$ cat src/rtl/mem_pkg.sv
// Shared constants and encodings for the program-memory port arbiter.
package mem_pkg;
    localparam int ADDR_W = 12;
    localparam int DATA_W = 32;

    typedef enum logic [1:0] {
        OWN_NONE = 2'd0,
        OWN_P0   = 2'd1,
        OWN_P1   = 2'd2
    } owner_e;

    localparam logic [7:0] CMD_WRITE = 8'h02;
    localparam logic [7:0] CMD_READ  = 8'h03;
    localparam logic [7:0] CMD_ADD   = 8'h10;
    localparam logic [7:0] CMD_MUL   = 8'h12;

    function automatic owner_e own_of(input logic port);
        return port ? OWN_P1 : OWN_P0;
    endfunction
endpackage

$ cat src/rtl/mem_port_arbiter_if.sv
// Requester-side bundle: two ports' access requests plus grant and read return.
interface mem_port_arbiter_if #(
    parameter int ADDR_W = mem_pkg::ADDR_W,
    parameter int DATA_W = mem_pkg::DATA_W
);
    logic [1:0]          req;
    logic [1:0]          lock;
    logic [1:0]          req_wen;
    logic [2*ADDR_W-1:0] req_addr;
    logic [2*DATA_W-1:0] req_wdata;
    logic [1:0]          gnt;
    logic [1:0]          rvalid;
    logic [DATA_W-1:0]   rdata;
    logic                lock_err;

    modport master (
        output req, lock, req_wen, req_addr, req_wdata,
        input  gnt, rvalid, rdata, lock_err
    );

    modport slave (
        input  req, lock, req_wen, req_addr, req_wdata,
        output gnt, rvalid, rdata, lock_err
    );
endinterface

$ cat src/rtl/rr_lock_arb.sv
// Two-port round-robin arbiter with ownership lock and a bounded lock length.
module rr_lock_arb
    import mem_pkg::*;
#(
    parameter int LOCK_MAX = 4
) (
    input  logic       clk,
    input  logic       rst_n,
    input  logic [1:0] req,
    input  logic [1:0] lock,
    output logic [1:0] gnt,
    output logic       lock_err
);
    localparam int CNT_W = $clog2(LOCK_MAX + 1);

    owner_e           owner;
    logic             last_gnt;
    logic [CNT_W-1:0] lock_cnt;
    logic             own_idx;
    logic             gi;
    logic [1:0]       gnt_raw;

    assign own_idx = (owner == OWN_P1);

    always_comb begin
        gnt_raw = 2'b00;
        if (owner == OWN_NONE) begin
            if (req == 2'b11) gnt_raw = last_gnt ? 2'b01 : 2'b10;
            else              gnt_raw = req;
        end else if (req[own_idx]) begin
            gnt_raw[own_idx] = 1'b1;
        end
    end

    // No access may reach the memory while reset is being sampled.
    assign gnt = rst_n ? gnt_raw : 2'b00;
    assign gi  = gnt[1];

    always_ff @(posedge clk) begin
        if (!rst_n) begin
            owner    <= OWN_NONE;
            last_gnt <= 1'b1;
            lock_cnt <= '0;
            lock_err <= 1'b0;
        end else begin
            lock_err <= 1'b0;
            if (|gnt) last_gnt <= gi;
            case (owner)
                OWN_NONE: begin
                    if (|gnt && lock[gi]) begin
                        owner    <= own_of(gi);
                        lock_cnt <= CNT_W'(1);
                    end
                end
                default: begin
                    if (gnt[own_idx]) begin
                        if (!lock[own_idx]) begin
                            owner    <= OWN_NONE;
                            lock_cnt <= '0;
                        end else if (lock_cnt + 1'b1 == CNT_W'(LOCK_MAX)) begin
                            owner    <= OWN_NONE;
                            lock_cnt <= '0;
                            lock_err <= 1'b1;
                        end else begin
                            lock_cnt <= lock_cnt + 1'b1;
                        end
                    end else if (!req[own_idx] && !lock[own_idx]) begin
                        owner    <= OWN_NONE;
                        lock_cnt <= '0;
                    end
                end
            endcase
        end
    end
endmodule

$ cat src/rtl/mem_port_arbiter.sv
// Shares one single-port program memory between the command engine (port 0)
// and the debug/loader port (port 1); returns read data with 1-cycle latency.
module mem_port_arbiter #(
    parameter int ADDR_W   = mem_pkg::ADDR_W,
    parameter int DATA_W   = mem_pkg::DATA_W,
    parameter int LOCK_MAX = 4
) (
    input  logic              clk,
    input  logic              rst_n,
    mem_port_arbiter_if.slave bus,
    output logic [ADDR_W-1:0] mem_addr,
    output logic [DATA_W-1:0] mem_wdata,
    input  logic [DATA_W-1:0] mem_rdata,
    output logic              mem_wen,
    output logic              mem_cen
);
    logic [1:0] gnt;
    logic       lock_err_q;
    logic       gsel;
    logic       rd_vld;
    logic       rd_port;

    rr_lock_arb #(.LOCK_MAX(LOCK_MAX)) u_arb (
        .clk      (clk),
        .rst_n    (rst_n),
        .req      (bus.req),
        .lock     (bus.lock),
        .gnt      (gnt),
        .lock_err (lock_err_q)
    );

    assign gsel      = gnt[1];
    assign mem_cen   = |gnt;
    assign mem_wen   = mem_cen & bus.req_wen[gsel];
    assign mem_addr  = gsel ? bus.req_addr[2*ADDR_W-1:ADDR_W]  : bus.req_addr[ADDR_W-1:0];
    assign mem_wdata = gsel ? bus.req_wdata[2*DATA_W-1:DATA_W] : bus.req_wdata[DATA_W-1:0];

    // Remember who issued the read so the returning word goes to that port.
    always_ff @(posedge clk) begin
        if (!rst_n) begin
            rd_vld  <= 1'b0;
            rd_port <= 1'b0;
        end else begin
            rd_vld  <= mem_cen & ~bus.req_wen[gsel];
            rd_port <= gsel;
        end
    end

    assign bus.gnt      = gnt;
    assign bus.rvalid   = (rst_n && rd_vld) ? (rd_port ? 2'b10 : 2'b01) : 2'b00;
    assign bus.rdata    = (rst_n && rd_vld) ? mem_rdata : '0;
    assign bus.lock_err = rst_n & lock_err_q;
endmodule

$ cat src/flat_wrapper.sv
// flat-port wrapper written by rule: the top's interface ports become plain ports
module mem_port_arbiter_flat 
#(
    parameter int ADDR_W   = mem_pkg::ADDR_W,
    parameter int DATA_W   = mem_pkg::DATA_W,
    parameter int LOCK_MAX = 4
)
  (clk, rst_n, mem_addr, mem_wdata, mem_rdata, mem_wen, mem_cen, bus_req, bus_lock, bus_req_wen, bus_req_addr, bus_req_wdata, bus_gnt, bus_rvalid, bus_rdata, bus_lock_err);
  mem_port_arbiter_if #(.ADDR_W(ADDR_W), .DATA_W(DATA_W)) bus_i ();
  input  logic clk;
  input  logic rst_n;
  output logic [ADDR_W-1:0] mem_addr;
  output logic [DATA_W-1:0] mem_wdata;
  input  logic [DATA_W-1:0] mem_rdata;
  output logic mem_wen;
  output logic mem_cen;
  input wire logic [$bits(bus_i.req)-1:0] bus_req;
  input wire logic [$bits(bus_i.lock)-1:0] bus_lock;
  input wire logic [$bits(bus_i.req_wen)-1:0] bus_req_wen;
  input wire logic [$bits(bus_i.req_addr)-1:0] bus_req_addr;
  input wire logic [$bits(bus_i.req_wdata)-1:0] bus_req_wdata;
  output wire logic [$bits(bus_i.gnt)-1:0] bus_gnt;
  output wire logic [$bits(bus_i.rvalid)-1:0] bus_rvalid;
  output wire logic [$bits(bus_i.rdata)-1:0] bus_rdata;
  output wire logic [$bits(bus_i.lock_err)-1:0] bus_lock_err;
  assign bus_i.req = bus_req;
  assign bus_i.lock = bus_lock;
  assign bus_i.req_wen = bus_req_wen;
  assign bus_i.req_addr = bus_req_addr;
  assign bus_i.req_wdata = bus_req_wdata;
  assign bus_gnt = bus_i.gnt;
  assign bus_rvalid = bus_i.rvalid;
  assign bus_rdata = bus_i.rdata;
  assign bus_lock_err = bus_i.lock_err;
  mem_port_arbiter #(.ADDR_W(ADDR_W), .DATA_W(DATA_W), .LOCK_MAX(LOCK_MAX)) u_core (.clk(clk), .rst_n(rst_n), .bus(bus_i), .mem_addr(mem_addr), .mem_wdata(mem_wdata), .mem_rdata(mem_rdata), .mem_wen(mem_wen), .mem_cen(mem_cen));
endmodule
$ cat config.mk
export PLATFORM = asap7
export DESIGN_NAME = mem_port_arbiter_flat
export DESIGN_NICKNAME = d
export VERILOG_FILES = /design/src/rtl/mem_pkg.sv /design/src/rtl/mem_port_arbiter_if.sv /design/src/rtl/rr_lock_arb.sv /design/src/rtl/mem_port_arbiter.sv /design/src/flat_wrapper.sv
export SDC_FILE = /design/constraint.sdc
export NUM_CORES = 1
export LEC_CHECK = 0
export ABC_AREA = 1
export CORE_MARGIN = 1
export CORE_UTILIZATION = 64
export CORNER = WC
export CTS_CLUSTER_DIAMETER = 40
export DETAILED_ROUTE_END_ITERATION = 6
export DONT_BUFFER_PORTS = 1
export GPL_TIMING_DRIVEN = 1
export PLACE_DENSITY = 0.91
export SYNTH_ARGS = -nofsm -noshare
export SYNTH_HDL_FRONTEND = slang
export SYNTH_HIERARCHICAL = 1
export SYNTH_MINIMUM_KEEP_SIZE = 0
export SYNTH_SLANG_ARGS = --single-unit
$ cat constraint.sdc
# times in ps, capacitances in fF
create_clock -name clk -period 520 [get_ports clk]
set_input_delay 26 -clock clk [delete_from_list [all_inputs] [get_ports clk]]
set_output_delay 26 -clock clk [all_outputs]
set_load 1 [all_outputs]
==> results of run 1 <==
Yosys cell counts:
master,number,area [µm²]
AND2x2,3,0.262
AND2x4,1,0.146
AND3x1,36,3.15
AO21x1,2,0.175
AO221x1,1,0.146
AOI211x1,1,0.175
AOI21x1,8,0.933
BUFx12f,4,1.05
BUFx2,2,0.146
BUFx3,9,0.787
BUFx6f,5,0.729
DFFHQNx1,9,2.62
INVx1,60,2.62
INVx2,1,0.0583
INVx3,2,0.146
INVx8,1,0.146
NAND2x1,51,4.46
NAND2x2,2,0.292
NAND3x1,4,0.642
NAND3x2,2,0.583
NOR2x1,3,0.262
NOR2x2,3,0.437
NOR3x1,1,0.160
OAI21x1,55,6.42
OAI22x1,1,0.146
OR2x2,2,0.175
OR3x1,2,0.175
power by group through the flow:
stage,clock [mW],combinational (mW),sequential (mW)
floorplan,0,0.0697,0.0227
global placement,0,0.0652,0.0232
detailed placement,0,0.0665,0.0233
CTS,0.0117,0.0672,0.0227
global route,0.0124,0.0703,0.0229
finish,0.0117,0.0669,0.0227
worst min-delay path by stage:
| stage | startpoint | endpoint | slack (ps) | cells past startpoint |
|---|---|---|---|---|
| detailed placement | rst_n | u_core/rd_vld$_SDFF_PN0_ | 31 | 2 |
| global placement | rst_n | u_core/rd_vld$_SDFF_PN0_ | 30 | 2 |
| floorplan | bus_req_wen[1] | u_core/rd_vld$_SDFF_PN0_ | 43 | 3 |
| CTS | rst_n | u_core/u_arb/owner[1]$_SDFFE_PN0P_ | 4 | 2 |
| global route | rst_n | u_core/rd_port$_SDFF_PN0_ | 2 | 2 |
| finish | rst_n | u_core/rd_port$_SDFF_PN0_ | 5 | 2 |
state kept, by name, indices dropped and copies added (netlist names):
register and flops:
u_core/u_arb/lock_cnt 3, u_core/u_arb/last_gnt 1, u_core/rd_port 1, u_core/u_arb/lock_err 1, u_core/rd_vld 1, u_core/u_arb/owner 2
logic make-up after synthesis:
group | after synthesis
AND/OR/NAND/NOR | 110
buffers and inverters | 84
AO/OA/AOI/OAI | 68
flip-flops | 9
what timing repair did:
action                     4_1_cts  5_1_grt
setup endpoints to repair        0        0
hold buffers                     4        0
hold endpoints to repair         3        0
setup buffers                    0        0
routing by layer:
layer / GRT usage (%) / wire length, µm / up-vias
M1: - / - / 835
M2: 18.2 / 185 / 1082
M3: 20.0 / 280 / 277
M4: 12.6 / 175 / 115
M5: 8.00 / 89 / 0
M6: 0 / 0 / 0
M7: 0 / 0 / -
final cells by class:
type	instances	area, µm²	area share [%]
inverter	64	3.02	11.2
clock buffer	4	0.292	1.08
multi-input combinational	178	18.7	69.2
timing repair buffer	12	1.05	3.88
sequential	9	2.62	9.70
tap	46	1.34	4.96
through the flow:
step / setup WS [ps] / instances / power [mW] / utilization (%) / instance area [µm²]
after global placement: 114 / 305 / 0.0884 / 66.4 / 26.5
final: 43.4 / 313 / 0.101 / 67.8 / 27.1
after floorplan: 126 / 271 / 0.0924 / - / 27.0
after detailed placement: 110 / 305 / 0.0897 / 66.4 / 26.5
after CTS: 41.7 / 313 / 0.102 / 67.8 / 27.1
after global routing: 19.5 / 313 / 0.106 / 67.8 / 27.1
==> impl_metrics.ini, run 1 <==
[floorplan]
fp.dieW_um = 8.50
io_pins = 211
num_rows = 23
die_h_um = 8.50
start_util_pct = 67.8
coreArea_um2 = 39.9
dieArea_um2 = 72.3

[cells_and_area]
area_delta_synth_final_pct = 0.0536
nFillCells = 219
insertedDiodeCount = 0
nets = 396
final_cell_mix = 59 x INVx1, 55 x OAI21x1, 51 x NAND2x1
layout-drive-gt1-share_pct = 12.7
final_common_cell = INVx1

[grt]
grt_pass1_wl_mm = 1.05
overflow = 0
grt_max_degree = 40
grt_usage_pct = 11.7
grt_pass1_vias = 2248

[synthesis]
synth_compound_area_share_pct = 29.5
avgSynthCellArea_um2 = 0.0998
synth_nets = 399
ys_ff_latch = 9
syn-cell-area_um2 = 27.0
postSynthCellCount = 271
yosys.area_share.simple_pct = 39.7
synth.distinct_cells = 27
synth_xor_area_share_pct = 0
ys_seq_area_share_pct = 9.70
synth_fa_ha_area_share_pct = 0
synth_comb_area_leader = simple AND/OR/NAND/NOR gates
ys_warn_count = 34

[worst_setup_path]
cp_top_family = buffers and inverters
path_cells = INVx1 -> NAND3x1 -> NAND2x1 -> INVx4 -> BUFx2 -> INVx1 -> NAND2x1 -> AOI21x1
reg2reg_slack_ps = 113
reg2regPathDepth = 9
r2r-start = u_core/u_arb/owner[1]$_SDFFE_PN0P_
cp_num_buf_inv = 4
endpoint = mem_wen
r2r-end = u_core/u_arb/lock_cnt[2]$_SDFFE_PN0P_
end_kind = output port
cp_num_cells = 8
worst_path_max_delay_cell = DFFHQNx1
crit_path_max_fanout = 16
critPathKind = reg2out
slowest_delay_ps = 99
required_ps = 494
cp_data_arrival_time_ps = 451
start_kind = flop
crit_start = u_core/u_arb/last_gnt$_SDFFE_PN1P_

[detailed_routing]
drt-total-wl_um = 731
drtIter0Drc = 18
drc = 0
via_per_inst = 7.38
wl_per_cell_um = 2.34
via_count = 2309
first_pass_iters = 4
ant_nets = 0

[sta]
rsz0062_at_grt = no
final.min_clock_period_ps = 477
worst_slew_pin_slew_ps = 169
finalCritPeriodShare_pct = 91.6
fmax_ghz = 2.10
fin_skew_ps = 3.17
hold_violations = 0
timing.setup.tns_ps = 0
max_slew_margin_pct = 47.2
slew_violations = 0
hold_ws_ps = 4.93
setup_viol = 0

[clock_network]
cts_resized = 0
cts_sinks = 9
numCtsBuffers = 3
cts_buffer_depth = 2
htreeDepth = 1
insertion_delay_ps = 57
clockRootBuffer = BUFx2
clkTransAtPathRegs_ps = 27
tritoncts = done

[place]
dpl.hpwl_um = 666
gp_congestion = 0.599
io_buffers = 0

[pwr]
switchingPower_mw = 0.0518
power_frac_clock_pct = 11.5
peakVddDrop_mv = 1.56
p_sw_share_pct = 51.2
pwr-share-seq_pct = 22.5
intPower_mw = 0.0491
leakage_nw = 290
combPwrFrac_pct = 66.0
power_density_nw_per_um2 = 3740

[job]
cap_violations = 0

[outcome]
status = completed

[worst_hold_path]
hp-class = in2reg
Power figures use the tool's default switching activity.
==> inputs of run 2 (changes only) <==
--- a/config.mk
+++ b/config.mk
@@ -6,12 +6,14 @@
 export NUM_CORES = 1
 export LEC_CHECK = 0
 export ABC_AREA = 1
+export BUFFER_PORTS_ARGS = -buffer_cell BUFx2_ASAP7_75t_R
+export CELL_PAD_IN_SITES_DETAIL_PLACEMENT = 1
+export CELL_PAD_IN_SITES_GLOBAL_PLACEMENT = 1
 export CORE_MARGIN = 1
-export CORE_UTILIZATION = 64
+export CORE_UTILIZATION = 25
 export CORNER = WC
 export CTS_CLUSTER_DIAMETER = 40
 export DETAILED_ROUTE_END_ITERATION = 6
-export DONT_BUFFER_PORTS = 1
 export GPL_TIMING_DRIVEN = 1
 export PLACE_DENSITY = 0.91
 export SYNTH_ARGS = -nofsm -noshare
==> run 2 against run 1 <==
Sequential cell count unchanged. Highest routed layer unchanged. Critical path type unchanged. Worst hold slack gained 2.9 ps. Sequential power about the same.
==> impl_metrics.ini, run 2 (same netlist as run 1, synthesis figures left out) <==
[outcome]
status = completed

[worst_setup_path]
crit_path_max_fanout = 25
required_ps = 494
critPathKind = reg2out
reg2regPathDepth = 9
cp_data_arrival_time_ps = 461
r2r-start = u_core/u_arb/owner[0]$_SDFFE_PN0P_
end_kind = output port
start_kind = flop
reg2reg_slack_ps = 115
r2r-end = u_core/u_arb/owner[1]$_SDFFE_PN0P_

[clock_network]
numCtsBuffers = 3
cts_resized = 0
cts_sinks = 9
htreeDepth = 1
tritoncts = done
clockRootBuffer = BUFx2
clkTransAtPathRegs_ps = 30
insertion_delay_ps = 58
cts_buffer_depth = 2

[place]
dpl.hpwl_um = 883
io_buffers = 210
gp_congestion = 0.536

[sta]
final.min_clock_period_ps = 487
slew_violations = 0
max_slew_margin_pct = 40.4
fmax_ghz = 2.05
hold_violations = 0
setup_viol = 0
worst_slew_pin_slew_ps = 191
rsz0062_at_grt = no
fin_skew_ps = 3.18
finalCritPeriodShare_pct = 93.7
timing.setup.tns_ps = 0

[detailed_routing]
wl_per_cell_um = 1.75
via_per_inst = 5.50
ant_nets = 0
drt-total-wl_um = 974
wl_m2_um = 293
dr_wl_m3_um = 446
drc = 0
drtIter0Drc = 50
first_pass_iters = 3
via_count = 3064
wl_m4_um = 126

[worst_hold_path]
hp-class = in2reg
hold_path_end = u_core/rd_vld$_SDFF_PN0_
worstHoldStart = bus_req_wen[0]
hold_path_depth = 3

[cells_and_area]
final_common_cell = BUFx2
nFillCells = 834
area_delta_synth_final_pct = 61.2
nets = 610
reg_top3 = u_core/u_arb/lock_cnt x3, u_core/u_arb/owner x2
regArea_um2 = 2.62
insertedDiodeCount = 0
largest_register_ffs = 3
layout-drive-gt1-share_pct = 51.6
final_util_pct = 41.0
multiInputGateArea_um2 = 18.7
final_cell_mix = 226 x BUFx2, 59 x INVx1, 55 x OAI21x1
regMostFlops = u_core/u_arb/lock_cnt

[pwr]
power_frac_clock_pct = 9.2
p_sw_share_pct = 46.5
power.total_mw = 0.131
pwr-share-seq_pct = 17.2
power_density_nw_per_um2 = 3000
intPower_mw = 0.0693
leakage_nw = 543
switchingPower_mw = 0.0608
combPwrFrac_pct = 73.5
peakVddDrop_mv = 1.33

[floorplan]
fp.dieW_um = 12.4
start_util_pct = 25.4
dieArea_um2 = 154
die_h_um = 12.4
io_pins = 211
coreArea_um2 = 106
num_rows = 38

[job]
cap_violations = 0

[grt]
grt_usage_pct = 7.39
grt_pass1_wl_mm = 1.48
overflow = 0
grt_pass1_vias = 3263
grt_max_degree = 39
[run 2: changes by cell type in the layout (fill, tap and decap cells not counted), sizes merged]
cell / before / now
BUF: 16 / 230
[run 2: power groups by stage]
| stage | clock network, mW | logic [mW] | registers (mW) |
|---|---|---|---|
| after floorplan | 0 | 0.0697 | 0.0227 |
| after global placement | 0 | 0.0932 | 0.0231 |
| after detailed placement | 0 | 0.0953 | 0.0232 |
| after CTS | 0.0123 | 0.0956 | 0.0225 |
| after global routing | 0.0129 | 0.102 | 0.0227 |
| final | 0.0121 | 0.0961 | 0.0225 |
[run 2: how the worst max path moves through the flow]
stage,startpoint,end,cells after the start,slack [ps]
2_1_floorplan,u_core/u_arb/owner[0]$_SDFFE_PN0P_,mem_wdata[15],10,126
3_3_place_gp,u_core/u_arb/last_gnt$_SDFFE_PN1P_,mem_wen,9,89
3_5_place_dp,u_core/u_arb/last_gnt$_SDFFE_PN1P_,mem_wen,9,80
4_1_cts,u_core/u_arb/last_gnt$_SDFFE_PN1P_,mem_wen,9,11
5_1_grt,u_core/u_arb/last_gnt$_SDFFE_PN1P_,mem_wdata[31],8,7
6_report,u_core/u_arb/last_gnt$_SDFFE_PN1P_,mem_wdata[7],8,33
[run 2: worst max-delay path, cell delays in order, from the launching register on]
cell and delay (ps):
DFFHQNx1 101, INVx1 35, NAND3x1 24, NAND2x1 48, INVx4 37, BUFx6f 55, NAND2x1 38, OAI21x1 20
BUFx2 33
[run 2: timing repair]
item | in CTS | in global routing
hold buffers | 0 | 0
setup buffers | 0 | 8
endpoints found under the setup margin | 0 | 35
[run 2: layout make-up]
| class | count | share of cell area, % |
|---|---|---|
| Inverter | 64 | 6.92 |
| Timing Repair Buffer | 226 | 38.3 |
| Tap cell | 76 | 5.08 |
| Multi-Input combinational cell | 178 | 43.0 |
| Sequential cell | 9 | 6.02 |
| Clock buffer | 4 | 0.669 |
[run 2: through the flow]
stage          instances  cell area (µm²)  setup WS, ps  hold WS [ps]
2_1_floorplan        271             27.0           126          42.9
3_3_place_gp         545             42.7          88.8          72.9
3_5_place_dp         545             42.7          80.4          74.6
4_1_cts              549             43.0          10.8          7.19
5_1_grt              557             43.6          6.71          7.86
6_report             557             43.6          32.6          7.81
[run 2: per-layer routing]
layer	track usage (%)	up-vias	part of all wire (%)
M7	0	-	0
M6	0	0	0
M5	4.35	0	11
M4	3.34	107	13
M3	15.7	225	46
M2	12.8	1469	30
M1	-	1263	-
==> inputs of run 3 (changes only) <==
--- a/config.mk
+++ b/config.mk
@@ -16,6 +16,7 @@
 export DETAILED_ROUTE_END_ITERATION = 6
 export GPL_TIMING_DRIVEN = 1
 export PLACE_DENSITY = 0.91
+export RECOVER_POWER = 50
 export SYNTH_ARGS = -nofsm -noshare
 export SYNTH_HDL_FRONTEND = slang
 export SYNTH_HIERARCHICAL = 1
==> run 3 against run 2 <==
Total power down 0.76%. Cell count unchanged. Largest power group unchanged. Combinational power down 1%. Largest cell class unchanged. Worst hold slack about the same. Global-route usage unchanged.
==> impl_metrics.ini, run 3 (same netlist as run 1, synthesis figures left out) <==
[cells_and_area]
final_area_um2 = 43.4
final_cells = 557
area_delta_synth_final_pct = 60.5
insertedDiodeCount = 0
regMostFlops = u_core/u_arb/lock_cnt
largest_register_ffs = 3
final_common_cell = BUFx2
layout-drive-gt1-share_pct = 50.9
nets = 610
final_cell_mix = 226 x BUFx2, 61 x INVx1, 55 x OAI21x1
final_util_pct = 40.8
reg_top3 = u_core/u_arb/lock_cnt x3, u_core/u_arb/owner x2

[grt]
grt_pass1_wl_mm = 1.48
overflow = 0
grt_busiest_layer = M3
grt_max_degree = 39
grt_usage_pct = 7.39
grt_util_m2_pct = 12.8
use_m4_pct = 3.34
grt_util_m3_pct = 15.7
grt_pass1_vias = 3263

[detailed_routing]
drt-total-wl_um = 974
ant_nets = 0
via_count = 3065
wl_m2_um = 293
via_per_inst = 5.50
wl_per_cell_um = 1.75
drtIter0Drc = 53
dr_wl_m3_um = 446
first_pass_iters = 3
drc = 0
wl_m4_um = 127

[clock_network]
cts_resized = 0
cts_buffer_depth = 2
numCtsBuffers = 3
clkTransAtPathRegs_ps = 29
clockRootBuffer = BUFx2
cts_sinks = 9
htreeDepth = 1
insertion_delay_ps = 58
tritoncts = done

[sta]
setup_viol = 0
timing.setup.tns_ps = 0
hold_violations = 0
worst_slew_pin_slew_ps = 191
slew_violations = 0
finalCritPeriodShare_pct = 93.9
fin_skew_ps = 3.16
rsz0062_at_grt = no
final.min_clock_period_ps = 488
fmax_ghz = 2.05
max_slew_margin_pct = 40.4

[place]
gp_congestion = 0.536
io_buffers = 210
dp.cells = 545
dpl.hpwl_um = 883
dpl-instance-area_um2 = 42.7

[worst_setup_path]
start_kind = flop
required_ps = 494
reg2regPathDepth = 9
crit_path_max_fanout = 25
end_kind = output port
cp_data_arrival_time_ps = 462
critPathKind = reg2out

[pwr]
peakVddDrop_mv = 1.30
power_density_nw_per_um2 = 2990
leakage_nw = 534

[floorplan]
fp.dieW_um = 12.4
io_pins = 211
num_rows = 38
start_util_pct = 25.4
die_h_um = 12.4
dieArea_um2 = 154
coreArea_um2 = 106

[job]
cap_violations = 0

[outcome]
status = completed

[worst_hold_path]
hp-class = in2reg
hold_path_depth = 3
## run 3: cell count changes in the layout (fill, tap and decap cells not counted)
cell     before  now
INVx8         1    0
INVx1        59   61
NAND2x1      51   52
NAND2x2       2    1
INVx3         2    1
## run 3: worst paths after layout
kind                                               from                                    end  slack (ps)
setup / recovery     u_core/u_arb/last_gnt$_SDFFE_PN1P_                           mem_wdata[7]          32
hold / removal                           bus_req_wen[0]               u_core/rd_vld$_SDFF_PN0_           8
setup reg to reg     u_core/u_arb/owner[1]$_SDFFE_PN0P_  u_core/u_arb/lock_cnt[2]$_SDFFE_PN0P_          78
hold reg to reg   u_core/u_arb/lock_cnt[0]$_SDFFE_PN0P_  u_core/u_arb/lock_cnt[0]$_SDFFE_PN0P_         101
## run 3: final cells by class
| cell class | count | area (µm²) |
|---|---|---|
| fillers | 837 | 63.0 |
| flip-flops and latches | 9 | 2.62 |
| clock buffers | 4 | 0.292 |
| well taps | 76 | 2.22 |
| multi-input cells | 178 | 18.7 |
| repair buffers | 226 | 16.7 |
| inverters | 64 | 2.89 |
## run 3: metrics by stage
step	hold slack (ps)	setup slack, ps	total power [mW]
after global placement	72.9	88.8	0.116
final	7.78	31.8	0.130
after detailed placement	74.6	80.4	0.118
after global routing	7.85	6.71	0.136
after CTS	7.19	10.8	0.130
after floorplan	42.9	126	0.0924
## run 3: repair_timing
action / 4_1_cts / 5_1_grt
setup buffers: 0 / 8
hold buffers: 0 / 0
setup endpoints to repair: 0 / 35
## run 3: report_power, final
part | switching [mW] | leakage (nW) | internal (mW) | total, mW
Clock | 0.00602 | 3.77 | 0.00605 | 0.0121
Sequential | 0.00238 | 24.1 | 0.0201 | 0.0225
Combinational | 0.0517 | 506 | 0.0429 | 0.0951
## run 3: per-layer routing
| metal | up-vias | part of all wire, % |
|---|---|---|
| M6 | 0 | 0 |
| M1 | 1263 | - |
| M7 | - | 0 |
| M2 | 1468 | 30 |
| M5 | 0 | 11 |
| M4 | 107 | 13 |
| M3 | 227 | 46 |
## run 3: critical path: stages (launching register included)
cell,delay [ps]
DFFHQNx1,101
INVx1,35
NAND3x1,25
NAND2x1,48
INVx4,37
BUFx6f,55
NAND2x1,38
OAI21x1,20
BUFx2,33
